**src/rtl/sample_packer.sv**
```systemverilog
// sample_packer: drains NCH first-word-fall-through sample FIFOs through an
// enable mask with round-robin arbitration. Each popped sample becomes one
// byte frame: a header {HDR_TAG, channel}, then the zero-extended sample MSB
// byte first. The frame is written into an 8-bit write queue that can apply
// backpressure. A 16-bit counter tracks completed frames.
// Optional feature: define SAMPLE_PACKER_CHECKSUM_EN to append an XOR
// checksum byte (header ^ payload bytes) to every frame.
module sample_packer #(
    parameter int         NCH     = 5,
    parameter int         W       = 10,
    parameter logic [3:0] HDR_TAG = 4'hA
) (
    input  logic             clk,
    input  logic             rst,
    input  logic [NCH*W-1:0] in_smp,
    input  logic [NCH-1:0]   em_smp,
    output logic [NCH-1:0]   pp_smp,
    input  logic [NCH-1:0]   en,
    output logic [7:0]       out_write,
    output logic             ld_write,
    input  logic             fl_write,
    output logic             busy,
    output logic [15:0]      frames
);

    localparam int NB = (W + 7) / 8;
    localparam int PW = NB * 8;
    localparam int CW = (NCH > 1) ? $clog2(NCH) : 1;
    localparam int IW = (NB > 1) ? $clog2(NB) : 1;

`ifdef SAMPLE_PACKER_CHECKSUM_EN
    typedef enum logic [1:0] {IDLE = 2'd0, HDR = 2'd1, DATA = 2'd2, CSUM = 2'd3} state_t;

    // XOR of the header byte and every payload byte of a frame.
    function automatic logic [7:0] frame_csum(input logic [7:0] hdr, input logic [PW-1:0] pay);
        logic [7:0] acc;
        acc = hdr;
        for (int b = 0; b < NB; b++) begin
            acc = acc ^ pay[b*8 +: 8];
        end
        return acc;
    endfunction
`else
    typedef enum logic [1:0] {IDLE = 2'd0, HDR = 2'd1, DATA = 2'd2} state_t;
`endif

    state_t          state_r, state_s;
    logic [CW-1:0]   rr_r, rr_s;
    logic [CW-1:0]   ch_r, ch_s;
    logic [W-1:0]    smp_r, smp_s;
    logic [IW-1:0]   idx_r, idx_s;
    logic [NCH-1:0]  pp_r, pp_s;
    logic [15:0]     frames_r, frames_s;

    logic            hit_s;
    logic [CW-1:0]   pick_s;
    logic [W-1:0]    sel_smp_s;
    logic [7:0]      hdr_s;
    logic [PW-1:0]   pay_s;
    logic [7:0]      byte_s;
    logic            load_s;

    // Round-robin scan starting just after the last served channel; rr itself is checked last.
    always_comb begin
        logic [CW-1:0] c_v;
        hit_s  = 1'b0;
        pick_s = '0;
        c_v    = '0;
        for (int k = 1; k <= NCH; k++) begin
            c_v = CW'((int'(rr_r) + k) % NCH);
            if (!hit_s && en[c_v] && !em_smp[c_v]) begin
                hit_s  = 1'b1;
                pick_s = c_v;
            end else begin
                hit_s  = hit_s;
            end
        end
    end

    // Mux the head sample of the selected channel.
    always_comb begin
        sel_smp_s = '0;
        for (int c = 0; c < NCH; c++) begin
            if (pick_s == CW'(c)) begin
                sel_smp_s = in_smp[c*W +: W];
            end else begin
                sel_smp_s = sel_smp_s;
            end
        end
    end

    assign hdr_s = {HDR_TAG, 4'(ch_r)};
    assign pay_s = PW'(smp_r);

    // Select payload byte idx of the held sample (idx NB-1 is the MSB byte).
    always_comb begin
        byte_s = 8'h00;
        for (int b = 0; b < NB; b++) begin
            if (idx_r == IW'(b)) begin
                byte_s = pay_s[b*8 +: 8];
            end else begin
                byte_s = byte_s;
            end
        end
    end

    // Next-state, pop pulse, frame counting and the write-queue strobe/byte.
    // A byte is never loaded while reset is asserted, so an abandoned frame emits nothing more.
    always_comb begin
        state_s   = state_r;
        rr_s      = rr_r;
        ch_s      = ch_r;
        smp_s     = smp_r;
        idx_s     = idx_r;
        pp_s      = '0;
        frames_s  = frames_r;
        load_s    = 1'b0;
        out_write = 8'h00;
        case (state_r)
            IDLE: begin
                if (hit_s) begin
                    ch_s         = pick_s;
                    rr_s         = pick_s;
                    smp_s        = sel_smp_s;
                    pp_s[pick_s] = 1'b1;
                    state_s      = HDR;
                end else begin
                    state_s      = IDLE;
                end
            end
            HDR: begin
                load_s = !fl_write && !rst;
                if (load_s) begin
                    out_write = hdr_s;
                    idx_s     = IW'(NB - 1);
                    state_s   = DATA;
                end else begin
                    out_write = 8'h00;
                end
            end
            DATA: begin
                load_s = !fl_write && !rst;
                if (load_s) begin
                    out_write = byte_s;
                    if (idx_r != '0) begin
                        idx_s = idx_r - IW'(1);
                    end else begin
`ifdef SAMPLE_PACKER_CHECKSUM_EN
                        state_s  = CSUM;
`else
                        state_s  = IDLE;
                        frames_s = frames_r + 16'd1;
`endif
                    end
                end else begin
                    out_write = 8'h00;
                end
            end
`ifdef SAMPLE_PACKER_CHECKSUM_EN
            CSUM: begin
                load_s = !fl_write && !rst;
                if (load_s) begin
                    out_write = frame_csum(hdr_s, pay_s);
                    frames_s  = frames_r + 16'd1;
                    state_s   = IDLE;
                end else begin
                    out_write = 8'h00;
                end
            end
`endif
            default: begin
                state_s = IDLE;
            end
        endcase
    end

    // State and datapath registers with synchronous reset.
    always_ff @(posedge clk) begin
        if (rst) begin
            state_r  <= IDLE;
            rr_r     <= CW'(NCH - 1);
            ch_r     <= '0;
            smp_r    <= '0;
            idx_r    <= '0;
            pp_r     <= '0;
            frames_r <= 16'd0;
        end else begin
            state_r  <= state_s;
            rr_r     <= rr_s;
            ch_r     <= ch_s;
            smp_r    <= smp_s;
            idx_r    <= idx_s;
            pp_r     <= pp_s;
            frames_r <= frames_s;
        end
    end

    assign ld_write = load_s;
    assign pp_smp   = pp_r;
    assign frames   = frames_r;
    assign busy     = (state_r != IDLE);

endmodule
```
**config.mk**
```make
export PLATFORM = asap7
export DESIGN_NAME = sample_packer
export DESIGN_NICKNAME = d
export VERILOG_FILES = /design/src/rtl/sample_packer.sv
export SDC_FILE = /design/constraint.sdc
export NUM_CORES = 1
export LEC_CHECK = 0
export BUFFER_PORTS_ARGS = -buffer_cell BUFx2_ASAP7_75t_R
export CAP_MARGIN = 20
export CORE_AREA = 1 1 14.9 15.1
export CORNER = BC
export CTS_CLUSTER_SIZE = 10
export DETAILED_ROUTE_END_ITERATION = 8
export DIE_AREA = 0 0 15.9 16.1
export PLACE_DENSITY = 0.57
export SETUP_SLACK_MARGIN = 20.0
export SYNTH_ARGS = -nofsm -noshare
export SYNTH_HDL_FRONTEND = slang
export SYNTH_SLANG_ARGS = --single-unit
```
**constraint.sdc**
```tcl
# times in ps, capacitances in fF
create_clock -name clk -period 1000 [get_ports clk]
set_clock_uncertainty 10 [all_clocks]
set_input_delay 200 -clock clk [delete_from_list [all_inputs] [get_ports clk]]
set_output_delay 200 -clock clk [all_outputs]
set_load 2 [all_outputs]
```
**asap7_excerpts/config.mk**
```make
# Some lines of asap7/config.mk
# A value set with ?= is a default, which the design's own settings replace.
export DONT_USE_CELLS          = *x1p*_ASAP7* *xp*_ASAP7*
export DONT_USE_CELLS          += SDF* ICG*
export IO_PLACER_H             ?= M4
export IO_PLACER_V             ?= M5
export PLACE_DENSITY ?= 0.60
export MIN_ROUTING_LAYER       ?= M2
export MIN_CLK_ROUTING_LAYER   ?= M4
export MAX_ROUTING_LAYER       ?= M7
```
**asap7_excerpts/tech.lef**
```lef
# Some lines of asap7/lef/asap7_tech_1x_201209.lef
LAYER M1
  TYPE ROUTING ;
  DIRECTION VERTICAL ;
  PITCH 0.036 ;
  WIDTH 0.018 ;
END M1
LAYER M2
  TYPE ROUTING ;
  DIRECTION HORIZONTAL ;
  WIDTH 0.018 ;
  PITCH 0.045 0.036 ;
END M2
LAYER M3
  TYPE ROUTING ;
  DIRECTION VERTICAL ;
  PITCH 0.036 ;
  WIDTH 0.018 ;
END M3
LAYER M4
  TYPE ROUTING ;
  DIRECTION HORIZONTAL ;
  PITCH 0.048 ;
  WIDTH 0.024 ;
END M4
LAYER M5
  TYPE ROUTING ;
  DIRECTION VERTICAL ;
  PITCH 0.048 ;
  WIDTH 0.024 ;
END M5
LAYER M6
  TYPE ROUTING ;
  DIRECTION HORIZONTAL ;
  PITCH 0.064 ;
  WIDTH 0.032 ;
END M6
LAYER M7
  TYPE ROUTING ;
  DIRECTION VERTICAL ;
  PITCH 0.064 ;
  WIDTH 0.032 ;
  TYPE ROUTING ;
  DIRECTION VERTICAL ;
END M7
# Some lines of asap7/lef/asap7sc7p5t_28_R_1x_220121a.lef
SITE asap7sc7p5t
  CLASS CORE ;
  SIZE 0.054 BY 0.270 ;
END asap7sc7p5t
```
**asap7_excerpts/setRC.tcl**
```tcl
# Some lines of asap7/setRC.tcl
# kohm/um and fF/um, for estimates until the routed wires are extracted.
set_layer_rc -layer M2 -resistance 4.62311E-02 -capacitance 1.84542E-01
set_layer_rc -layer M3 -resistance 3.63251E-02 -capacitance 1.53955E-01
set_layer_rc -layer M4 -resistance 2.03083E-02 -capacitance 1.89434E-01
set_layer_rc -layer M5 -resistance 1.93005E-02 -capacitance 1.71593E-01
set_layer_rc -layer M6 -resistance 1.18619E-02 -capacitance 1.76146E-01
set_layer_rc -layer M7 -resistance 1.25311E-02 -capacitance 1.47030E-01
set_wire_rc -signal -resistance 3.23151E-02 -capacitance 1.73323E-01
set_wire_rc -clock -resistance 5.13971E-02 -capacitance 1.44549E-01
```
**asap7_excerpts/cells.lib**
```liberty
/* Parts of the Liberty data used for synthesis and timing (excerpt, values as in the source). It
   holds, for a selection of cell families, the type with the most instances after synthesis (run
   1). Some cells of the worst setup path after layout (run 1) are included. Some of that path's
   arcs have their delay table, with only the index points near the path's slews and loads. Where
   several tables fit an arc's edges, the slowest sets its delay; tables that set no delay on this
   path are left out. All files have the units and conditions of the first. Other cells, attributes
   and tables are omitted. */
/* asap7/lib/NLDM/asap7sc7p5t_INVBUF_RVT_FF_nldm_220122.lib.gz */
library (asap7sc7p5t_INVBUF_RVT_FF_nldm_211120) {
  delay_model : table_lookup;
  capacitive_load_unit (1,ff);
  leakage_power_unit : "1pW";
  time_unit : "1ps";
  voltage_unit : "1V";
  nom_temperature : 0;
  nom_voltage : 0.77;
  operating_conditions (PVT_0P77V_0C) {
    process : 1;
    temperature : 0;
    voltage : 0.77;
  }
  lu_table_template (delay_template_7x7_x1) {
    variable_1 : input_net_transition;
    variable_2 : total_output_net_capacitance;
  }
  cell (BUFx2_ASAP7_75t_R) {
    area : 0.0729;
    pin (Y) {
      direction : output;
      function : "A";
      timing () {
        related_pin : "A";
        timing_sense : positive_unate;
        timing_type : combinational;
        cell_rise (delay_template_7x7_x1) {
          index_1 ("20, 40, 80");
          index_2 ("1.44, 2.88, 5.76");
          values ( \
            "17.1077, 19.4002, 23.4934", \
            "20.8177, 23.184, 27.2907", \
            "25.6039, 28.1015, 32.3042" \
          );
        }
        cell_fall (delay_template_7x7_x1) {
          index_1 ("5, 10");
          index_2 ("5.76, 11.52, 23.04");
          values ( \
            "19.421, 26.363, 39.8217", \
            "21.0313, 27.9712, 41.4448" \
          );
        }
      }
    }
    pin (A) {
      direction : input;
      capacitance : 0.577042;
    }
  }
  cell (INVx1_ASAP7_75t_R) {
    area : 0.04374;
    leakage_power () {
      value : 32.6162;
    }
    pin (Y) {
      direction : output;
      function : "!A";
    }
    pin (A) {
      direction : input;
      capacitance : 0.683716;
    }
  }
}
/* asap7/lib/NLDM/asap7sc7p5t_OA_RVT_FF_nldm_211120.lib.gz */
library (asap7sc7p5t_OA_RVT_FF_nldm_211120) {
  lu_table_template (delay_template_7x7_x1) {
    variable_1 : input_net_transition;
    variable_2 : total_output_net_capacitance;
  }
  cell (OA31x2_ASAP7_75t_R) {
    area : 0.2187;
    leakage_power () {
      value : 137.086;
    }
    pin (Y) {
      direction : output;
      function : "(A1 * B1) + (A2 * B1) + (A3 * B1)";
    }
    pin (A1) {
      direction : input;
      capacitance : 0.976859;
    }
    pin (A2) {
      direction : input;
      capacitance : 0.981166;
    }
    pin (A3) {
      direction : input;
      capacitance : 1.15869;
    }
    pin (B1) {
      direction : input;
      capacitance : 0.556164;
    }
  }
  cell (OAI22x1_ASAP7_75t_R) {
    area : 0.1458;
    pin (Y) {
      direction : output;
      function : "(!A1 * !A2) + (!B1 * !B2)";
      timing () {
        related_pin : "B1";
        timing_sense : negative_unate;
        timing_type : combinational;
        when : "(A1 * A2 * !B2)";
        cell_rise (delay_template_7x7_x1) {
          index_1 ("40, 80, 160");
          index_2 ("0.72, 1.44, 2.88");
          values ( \
            "15.2941, 17.7938, 22.257", \
            "19.7736, 22.8673, 28.218", \
            "26.6238, 30.4431, 37.1808" \
          );
        }
      }
    }
    pin (A1) {
      direction : input;
      capacitance : 1.19764;
    }
    pin (A2) {
      direction : input;
      capacitance : 1.33519;
    }
    pin (B1) {
      direction : input;
      capacitance : 1.10439;
    }
    pin (B2) {
      direction : input;
      capacitance : 1.24926;
    }
  }
}
/* asap7/lib/NLDM/asap7sc7p5t_SIMPLE_RVT_FF_nldm_211120.lib.gz */
library (asap7sc7p5t_SIMPLE_RVT_FF_nldm_250407) {
  lu_table_template (delay_template_7x7) {
    variable_1 : input_net_transition;
    variable_2 : total_output_net_capacitance;
  }
  cell (AND2x2_ASAP7_75t_R) {
    area : 0.08748;
    cell_leakage_power : 91.3895;
    leakage_power () {
      value : 91.3895;
    }
    pin (Y) {
      direction : output;
      function : "(A * B)";
    }
    pin (A) {
      direction : input;
      capacitance : 0.565527;
    }
    pin (B) {
      direction : input;
      capacitance : 0.577011;
    }
  }
  cell (NAND2x1_ASAP7_75t_R) {
    area : 0.08748;
    cell_leakage_power : 73.0228;
    leakage_power () {
      value : 73.0228;
    }
    pin (Y) {
      direction : output;
      function : "(!A) + (!B)";
    }
    pin (A) {
      direction : input;
      capacitance : 1.07898;
    }
    pin (B) {
      direction : input;
      capacitance : 1.08055;
    }
  }
  cell (OR5x1_ASAP7_75t_R) {
    area : 0.11664;
    pin (Y) {
      direction : output;
      function : "(A) + (B) + (C) + (D) + (E)";
      timing () {
        related_pin : "E";
        timing_sense : positive_unate;
        timing_type : combinational;
        cell_fall (delay_template_7x7) {
          index_1 ("40, 80, 160");
          index_2 ("11.52, 23.04");
          values ( \
            "67.7755, 95.0875", \
            "71.3412, 98.781", \
            "76.4368, 104.05" \
          );
        }
      }
    }
    pin (A) {
      direction : input;
      capacitance : 0.56734;
    }
    pin (B) {
      direction : input;
      capacitance : 0.522478;
    }
    pin (C) {
      direction : input;
      capacitance : 0.520474;
    }
    pin (D) {
      direction : input;
      capacitance : 0.52088;
    }
    pin (E) {
      direction : input;
      capacitance : 0.561649;
    }
  }
}
/* asap7/lib/NLDM/asap7sc7p5t_SEQ_RVT_FF_nldm_220123.lib */
library (asap7sc7p5t_SEQ_RVT_FF_nldm_220123) {
  cell (DFFHQNx1_ASAP7_75t_R) {
    area : 0.2916;
    leakage_power () {
      value : 150.698;
    }
    pin (QN) {
      direction : output;
      function : "IQN";
    }
    pin (CLK) {
      direction : input;
      capacitance : 0.52201;
    }
    pin (D) {
      direction : input;
      capacitance : 0.62135;
    }
    ff (IQN,IQNN) {
      clocked_on : "CLK";
      next_state : "!D";
    }
  }
}
```
* Word level (Yosys, flattened, before mapping)
Index checks and enable logic that the tools add are counted.
Cells by class: equal/unequal tests 9, multiplexer cells 51, reductions and logical operators 32, add/sub/neg operators 7, div/mod/pow operators 5, magnitude comparators 7, bitwise logic cells 3
Operators by type and width (number):
- $mod 32x4->32 const B | 5
- $mux 10 | 5
- $bmux 1 s3 | 10
- $lt 3x4->1 const B | 6
- $mux 8 | 3
- $mux 1 | 21
- $add 16x1->16 const B | 1
- $pmux 8 s2 | 1
- $mux 3 | 5
- $logic_and 1x1->1 | 11
- $logic_not 1->1 | 11
- $reduce_and 3->1 | 3
- $add 3x2->4 const B | 2
- $add 3x3->4 const B | 2
- $eq 3x2->1 const B | 2
- $mux 2 | 3
- $ne 2x2->1 const B | 3
- $pmux 2 s3 | 1
- $add 3x1->4 const B | 1
- $reduce_bool 2->1 | 2
- $demux 1 s3 | 1
- $eq 3x1->1 const B | 1
- $eq 3x3->1 const B | 1
- $ge 3x1->1 const B | 1
- other kinds (10) | 12
Word-level totals: register bits after elaboration 40, bits of input ports 63

* Longest topological paths before layout
Gate-level depths: netlist (run 1).
depth in word-level cells 29, depth in mapped cells 13, gate-level depth less buffers 9

* Least setup slack after synthesis (run 1)
No wires, ideal clock.
path kind input to output, start point in rst, end point out out_write[2], cell stages on the path 4, path buffers 2, data arrival time 279.7 ps, slack 510.3 ps, cell sequence BUFx6f > OR5x1 > BUFx6f > OAI22x1
Between the ends: longest elaborated chain between the ends 4, elaborated cells between the ends (all ways) 5, those cells by class mux: 3; reduce/logical: 2
Ends and longest elaborated chain:
- start: declaration | RTL line 14 | input logic rst,
- $logic_not 1->1 * | RTL line 132, 142
- $logic_and 1x1->1 * | RTL line 132, 142
- $mux 8, on equally long branches | RTL line 143, 133
- $pmux 8 s2 * | RTL line 119 | case (state_r)
- end: declaration | RTL line 19 | output logic [7:0] out_write,
Every way passes the cells marked *; elsewhere a longest branch is shown, timed or not.

* Final worst setup path (run 1)
Same ends and word-level chain as after synthesis.

* Cells and area after synthesis (run 1), for the excerpt's cell types
Cells by type:
- INVx1 | number 42, total area 1.837 sq um
- DFFHQNx1 | number 38, total area 11.081 sq um
- AND2x2 | number 27, total area 2.362 sq um
- NAND2x1 | number 24, total area 2.100 sq um
- OA31x2 | number 22, total area 4.811 sq um
- BUFx2 | number 19, total area 1.385 sq um
- OR5x1 | number 5, total area 0.583 sq um
- OAI22x1 | number 4, total area 0.583 sq um
- other types (30) | number 238, total area 26.579 sq um
- total | number 419, total area 51.322 sq um

* Slew, load and delay along the final worst setup path (run 1)
Extracted parasitics: loads include the wires, and delays are computed at the effective capacitance, not at the whole load.
Launch: path kind input to output, input arrival 200.0 ps
Arcs:
- BUFx2 | timing arc A -> Y, transitions fall -> fall, input wire delay 0.1 ps, input slew 0.2 ps, load 21.84 fF, arc delay 32.2 ps
- OR5x1 | timing arc E -> Y, transitions fall -> fall, input wire delay 3.6 ps, input slew 64.8 ps, load 11.55 fF, arc delay 68.1 ps
- OAI22x1 | timing arc B1 -> Y, transitions fall -> rise, input wire delay 2.1 ps, input slew 69.3 ps, load 0.91 fF, arc delay 19.3 ps
- BUFx2 | timing arc A -> Y, transitions rise -> rise, input wire delay 0.1 ps, input slew 24.2 ps, load 2.13 fF, arc delay 18.9 ps
End of the path: data arrival time 344.7 ps, required time 790.0 ps, slack 445.3 ps

==> results of run 1 <==
-- power by group --
group,total (mW),switching [mW],internal [mW]
Combinational,0.401,0.206,0.195
Clock,0.0352,0.0213,0.0139
Sequential,0.100,0.0189,0.0815
Total,0.536,0.246,0.290
-- stage by stage --
stage / worst slack (ps) / cells
2_1_floorplan: 510 / 419
3_3_place_gp: 448 / 582
3_5_place_dp: 445 / 582
4_1_cts: 445 / 590
5_1_grt: 440 / 590
6_report: 445 / 590
-- sequential cells by signal, summed over array words and instances, names as in the netlist --
| register | cells |
|---|---|
| frames | 16 |
| smp_r | 10 |
| pp_smp | 5 |
| rr_r | 3 |
| state_r | 2 |
| ch_r | 1 |
| idx_r | 1 |
-- worst min-delay path: stages (launching register included) --
cell and delay (ps):
DFFHQNx1 43, OR3x1 13, NAND2x1 5
-- per-layer routing --
layer  vias to the layer above  global-route usage  share of wire
M7                           -                   0              0
M6                           0                   0              0
M5                           0              0.0209          0.059
M4                          58              0.0139          0.094
M3                         266               0.115           0.46
M2                        2229               0.134           0.38
M1                        1672                   -              -
-- area by class of cell --
cell class / count / area [um2]
Clock buffer: 5 / 0.510
Tap cell: 102 / 2.97
Sequential cell: 38 / 11.1
Inverter: 43 / 1.90
Fill cell: 862 / 131
Clock inverter: 3 / 0.248
Multi-Input combinational cell: 306 / 35.6
Timing Repair Buffer: 93 / 6.78
-- kinds of logic (layout without fill, tap and decap cells) --
| family | count (synthesis) | in the layout |
|---|---|---|
| DFF | 38 | 38 |
| AOI/OAI and AO/OA | 139 | 139 |
| and+or+nand+nor | 157 | 157 |
| buffers and inverters | 75 | 144 |
| xor gates and xnor gates | 10 | 10 |
-- final timing paths --
path | startpoint | cells after the start | end
max | rst | 4 | out_write[2]
min | idx_r | 2 | idx_r
max reg2reg | rr_r[1] | 9 | smp_r[5]
min reg2reg | idx_r | 2 | idx_r
-- Yosys cell counts, drive strengths merged, types with 2 or more instances --
| cell type | n |
|---|---|
| INV | 43 |
| DFFHQN | 38 |
| BUF | 32 |
| AND2 | 28 |
| AND3 | 24 |
| NAND2 | 24 |
| OR3 | 23 |
| OA31 | 22 |
| OA21 | 20 |
| AND4 | 17 |
| AO21 | 17 |
| OA211 | 17 |
| AOI21 | 16 |
| OR2 | 14 |
| AO32 | 13 |
| NOR2 | 9 |
| XNOR2 | 8 |
| OAI21 | 7 |
| OR4 | 7 |
| AO221 | 6 |
| OR5 | 5 |
| AOI221 | 4 |
| AOI22 | 4 |
| NOR3 | 4 |
| OAI22 | 4 |
| AO211 | 3 |
| AO31 | 3 |
| AOI211 | 2 |
| NAND3 | 2 |
| XOR2 | 2 |
==> results.md, run 1 <==
* Status: complete, no violations
* Kind of critical path: input port to output pin
* Post-CTS setup buffer count at 0
* #FFs+latches synth at 38
* P&R area growth vs syn at 15.2%
* DRC violations left at 0
* Worst vdd ir at 0.00206 V
* Starting Density at 0.270
* Detailed placer's ending HPWL at 1040 um
* Gp weighted congestion at 0.561
* Final Hold Fails at 0
* CP max stage cell: OR5x1
* Post-synthesis sequential area ratio at 0.216
* RSZ-0062 raised after global routing: false
* Synthesized area at 51.3 um2
* Synth top area share at 0.216
* Xor/xnor cell area share of the yosys netlist at 0.0315
* Final setup vio count at 0
* Placeable Area at 190 um2
* Yosys top cell by area: DFFHQNx1
* Total grt overflow at 0
* Final Max Tran Viols at 0
* Top cell by count, worst path: BUFx2
* Cells after Synth at 419
* Worst R2R Setup Slack at 521 ps
* Clock Latency Late Sink at 42 ps
* Startpoint class of the critical path: input port
* Ys flop type: DFFHQNx1
* Fmax at 1800 MHz
* IO buf count at 93
* Data required, critical path at 790 ps
* Drt pass-1 iters at 4
* Final #Nets at 550
* CTS Buffer Depth at 2
* Die W at 15.9 um
* Fin crit share at 0.555
* Max Cap Viol at 0
* Finished Cell Area at 59.1 um2
* Simple-Gate Fraction of Synth Area at 0.287
* CTS-repair resized insts at 0
* Largest net degree at the start of global routing at 30
* CP peak stage delay at 68 ps
* Slew margin rel. at 0.510
* Final ANT Viol Nets at 0
* Commonest non-fill, non-tap cell in the layout: BUFx2
* Hold_ws at 38.3 ps
* M3 routed WL at 588 um
* Complex-gate fraction of the synthesized area at 0.375
* Cts hold-fix bufs at 0
* Worst slew pin tran at 157 ps
* Worst-path clk slew at 19 ps
* CTS tree: done
* Pwr Total at 0.536 mW
* P per Cell Area at 9070 nW/um2
* Main combinational cell family by area after synthesis: compound AO/OA/AOI/OAI gates
* Largest cells by area after synthesis: DFFHQNx1, OA31x2, AND2x2
* Syn_area_per_cell at 0.122 um2
* First-pass GRT wire length at 1950 um
* Die Ht at 16.1 um
* Initial drt markers at 89
* DRT M2 WL at 484 um
* Share of cells above drive strength 1 at 0.449
* Die area at 256 um2
* FP Rows at 51
* Number of global-route vias before repair at 3,977
* CP Buf/Inv Count at 2
* Most frequent cells in the layout: BUFx2, INVx1, DFFHQNx1
* Adder-Cell Fraction of Synth Area at 0
* Tmin final at 555 ps
* DR vias/cell at 7.16
* CTS Buf Count at 5
* Async set-reset flop share out of synthesis at 0
* Leakage at 35.7 nW
* Worst-path cell chain: BUFx2, OR5x1, OAI22x1, BUFx2
* Util after Layout at 0.311
* Worst-path fanout max at 18
* Wire length per cell at 2.15 um
* Setup TNS Final at 0 ps
* YS warnings at 1
* Vias after detailed routing at 4,225
* Hold Path Class: flip-flop to flip-flop
* Root Driver: BUFx4
* CP arrival at 345 ps
* Synthesized Nets at 482
* WL final at 1270 um
* H-Tree Depth at 2
* Cell family with most CP delay: simple AND/OR/NAND/NOR gates
* DP Area at 58.3 um2
* Ports at 94
* Endpoint type of the worst setup path: output pin
* M4 WL at 119 um
* Diodes inserted at 0
* Synth unique cells at 38
* CTS sink count at 38
* Total track usage at 0.0582
Power figures use the tool's default switching activity.
==> run 2: changes to the inputs <==
--- a/config.mk
+++ b/config.mk
@@ -5,6 +5,7 @@
 export SDC_FILE = /design/constraint.sdc
 export NUM_CORES = 1
 export LEC_CHECK = 0
+export ABC_AREA = 1
 export BUFFER_PORTS_ARGS = -buffer_cell BUFx2_ASAP7_75t_R
 export CAP_MARGIN = 20
 export CORE_AREA = 1 1 14.9 15.1
@@ -12,7 +13,7 @@
 export CTS_CLUSTER_SIZE = 10
 export DETAILED_ROUTE_END_ITERATION = 8
 export DIE_AREA = 0 0 15.9 16.1
-export PLACE_DENSITY = 0.57
+export PLACE_DENSITY = 0.59
 export SETUP_SLACK_MARGIN = 20.0
 export SYNTH_ARGS = -nofsm -noshare
 export SYNTH_HDL_FRONTEND = slang
==> constraint.sdc (replaced) <==
# times in ps, capacitances in fF
create_clock -name clk -period 500 [get_ports clk]
set_clock_uncertainty 10 [all_clocks]
set_input_delay 100 -clock clk [delete_from_list [all_inputs] [get_ports clk]]
set_output_delay 100 -clock clk [all_outputs]
set_load 2 [all_outputs]
==> run 2 against run 1 <==
- wire length fell by 4.6%
- utilization grew 0.77 points
- cell count rose by 13%
- via count shrank 4.4%
- critical path depth is 11 higher
- area after synthesis about the same
- worst setup slack got worse by 370 ps
- die area unchanged
- global-route usage hardly changed
==> results.md, run 2 <==
* Status: complete, no violations (unchanged)
* DRC violations left at 0 (unchanged)
* Die W at 15.9 um (unchanged)
* Startpoint class of the critical path: flip-flop (was input port)
* Die area at 256 um2 (unchanged)
* Most numerous cell in the Yosys netlist: INVx1 (unchanged)
* Crit Reg-Reg Startpoint: rr_r[1] (unchanged)
* Post-synthesis sequential area ratio at 0.216 (about the same)
* Ys flop type: DFFHQNx1 (unchanged)
* WL final at 1210 um (was 1270 um)
* Total track usage at 0.0582 (about the same)
* Root Driver: BUFx4 (unchanged)
* Final #Nets at 627 (was 550)
* Fin crit share at 0.846
* Synthesized area at 51.3 um2 (about the same)
* CTS sink count at 38 (unchanged)
* CTS Buffer Depth at 2 (unchanged)
* Detailed placer's ending HPWL at 1030 um (was 1040 um)
* Post-CTS setup buffer count at 0 (unchanged)
* Endpoint type of the worst setup path: flip-flop (was output pin)
* M2 Use GR at 0.130 (was 0.134)
* Data required, critical path at 525 ps (was 790 ps)
* Flip-flop count of the largest register after layout at 16 (unchanged)
* Commonest non-fill, non-tap cell in the layout: INVx1 (was BUFx2)
* Reg2Reg Depth at 15 (was 9)
* FP Rows at 51 (unchanged)
* Fmax at 2360 MHz
* IO buf count at 93 (unchanged)
* Setup TNS Final at 0 ps (unchanged)
* End of the critical path: smp_r[6] (was out_write[2])
* DR vias/cell at 6.06 (was 7.16)
* CTS Buf Count at 5 (unchanged)
* Vias after detailed routing at 4,040 (was 4,225)
* Ports at 94 (unchanged)
* M4 Use GR at 0.0222 (was 0.0139)
* P&R area growth vs syn at 18.0% (was 15.2%)
* Synth unique cells at 28 (was 38)
* Tmin final at 423 ps
* CP arrival at 448 ps (was 345 ps)
* Syn_area_per_cell at 0.107 um2 (was 0.122 um2)
* M4 WL at 107 um (was 119 um)
* H-Tree Depth at 2 (unchanged)
* Number of global-route vias before repair at 4,051 (was 3,977)
* Die Ht at 16.1 um (unchanged)
* M3 usage at 0.119 (was 0.115)
* Worst slew pin tran at 111 ps (was 157 ps)
* Cells after Synth at 478 (was 419)
* CTS tree: done (unchanged)
* Commonest cells post-synth: INVx1, NOR2x1, NAND2x1, DFFHQNx1, AOI21x1 (was INVx1, DFFHQNx1, AND2x2, AND3x1, NAND2x1)
* Yosys top cell by area: DFFHQNx1 (unchanged)
* Critical Path Start: rr_r[1] (was rst)
* Drt pass-1 iters at 3 (was 4)
* Cts hold-fix bufs at 0 (unchanged)
* Layer with the highest usage: M2 (unchanged)
* RSZ-0062 raised after global routing: false (unchanged)
* Async set-reset flop share out of synthesis at 0 (unchanged)
* Wire length per cell at 1.81 um (was 2.15 um)
* Initial drt markers at 67 (was 89)
* DRT M2 WL at 466 um (was 484 um)
* Worst-path clk slew at 18 ps (was 19 ps)
* Critical R2R Capture: smp_r[6] (was smp_r[5])
* Final ANT Viol Nets at 0 (unchanged)
* Diodes inserted at 0 (unchanged)
* Kind of critical path: flip-flop to flip-flop (was input port to output pin)
* Synth top area share at 0.216 (about the same)
* Max Cap Viol at 0 (unchanged)
* Most frequent cells in the layout: INVx1, BUFx2, NOR2x1 (was BUFx2, INVx1, DFFHQNx1)
* Gp weighted congestion at 0.589 (was 0.561)
* #FFs+latches synth at 38 (unchanged)
* Final setup vio count at 0 (unchanged)
* M3 routed WL at 599 um (was 588 um)
* Starting Density at 0.270 (about the same)
* YS warnings at 1 (unchanged)
* Worst-path fanout max at 14 (was 18)
* Hold Path Class: flip-flop to flip-flop (unchanged)
* Share of cells above drive strength 1 at 0.258 (was 0.449)
* Util after Layout at 0.318 (was 0.311)
* Final Max Tran Viols at 0 (unchanged)
* First-pass GRT wire length at 1940 um (was 1950 um)
* Clock Latency Late Sink at 42 ps (about the same)
* Largest net degree at the start of global routing at 22 (was 30)
* Slew margin rel. at 0.653 (was 0.510)
* Placeable Area at 190 um2 (unchanged)
* Final Hold Fails at 0 (unchanged)
* Largest cells by area after synthesis: DFFHQNx1, NOR2x1, INVx1 (was DFFHQNx1, OA31x2, AND2x2)
* CTS-repair resized insts at 0 (unchanged)
* Worst R2R Setup Slack at 77 ps (was 521 ps)
* Total grt overflow at 0 (unchanged)
* Synthesized Nets at 541 (was 482)
==> run 2: worst max-delay path: stages, from the launching register on <==
cell      delay (ps)
DFFHQNx1          69
INVx3             25
NAND3x2           22
OAI21x1           34
AND2x2            29
NOR2x1             9
NOR2x1            11
OAI21x1           20
AOI211x1          36
NAND2x1           19
NOR2x1            11
NOR2x1            32
BUFx3             35
AND3x1            25
NOR2x1            11
AOI21x1            8
==> run 2: worst min-delay path by stage <==
stage,startpoint,endpoint,slack (ps),cells after the start
detailed placement,frames[5],frames[5],35,1
global placement,frames[5],frames[5],35,1
finish,frames[5],frames[5],35,1
CTS,frames[5],frames[5],35,1
global route,frames[5],frames[5],37,1
floorplan,frames[5],frames[5],33,1
==> run 2: logic make-up after synthesis <==
kind of cell,after synthesis,share of synthesized area
buffers and inverters,115,0.117
and+or+nand+nor,203,0.404
DFF,38,0.216
AOI/OAI and AO/OA,117,0.247
xor gates and xnor gates,5,0.0156
==> run 2: cell type report <==
class / count / area [um2]
multi-input combinational: 325 / 34.2
inverter: 97 / 4.32
fill: 931 / 130
clock inverter: 2 / 0.146
timing repair buffer: 97 / 7.19
clock buffer: 6 / 0.627
tap: 102 / 2.97
sequential: 38 / 11.1
==> run 2: metrics by stage <==
stage	instances	setup slack (ps)	instance area (um2)	hold WS, ps
final	667	76.9	60.6	35.2
after global routing	667	57.0	60.6	36.8
after CTS	667	76.9	60.6	35.1
after detailed placement	659	74.8	59.8	35.1
after global placement	659	77.0	59.8	34.5
after floorplan	478	128	51.3	32.9
==> run 2: layer usage <==
| layer | part of all wire | vias up |
|---|---|---|
| M4 | 0.088 | 46 |
| M7 | 0 | - |
| M2 | 0.39 | 2086 |
| M1 | - | 1693 |
| M5 | 0.030 | 0 |
| M6 | 0 | 0 |
| M3 | 0.50 | 215 |
Power of run 2 is left out: the tool's default activity adds up to more than one toggle a clock period on the data nets, which glitch-free logic cannot reach.
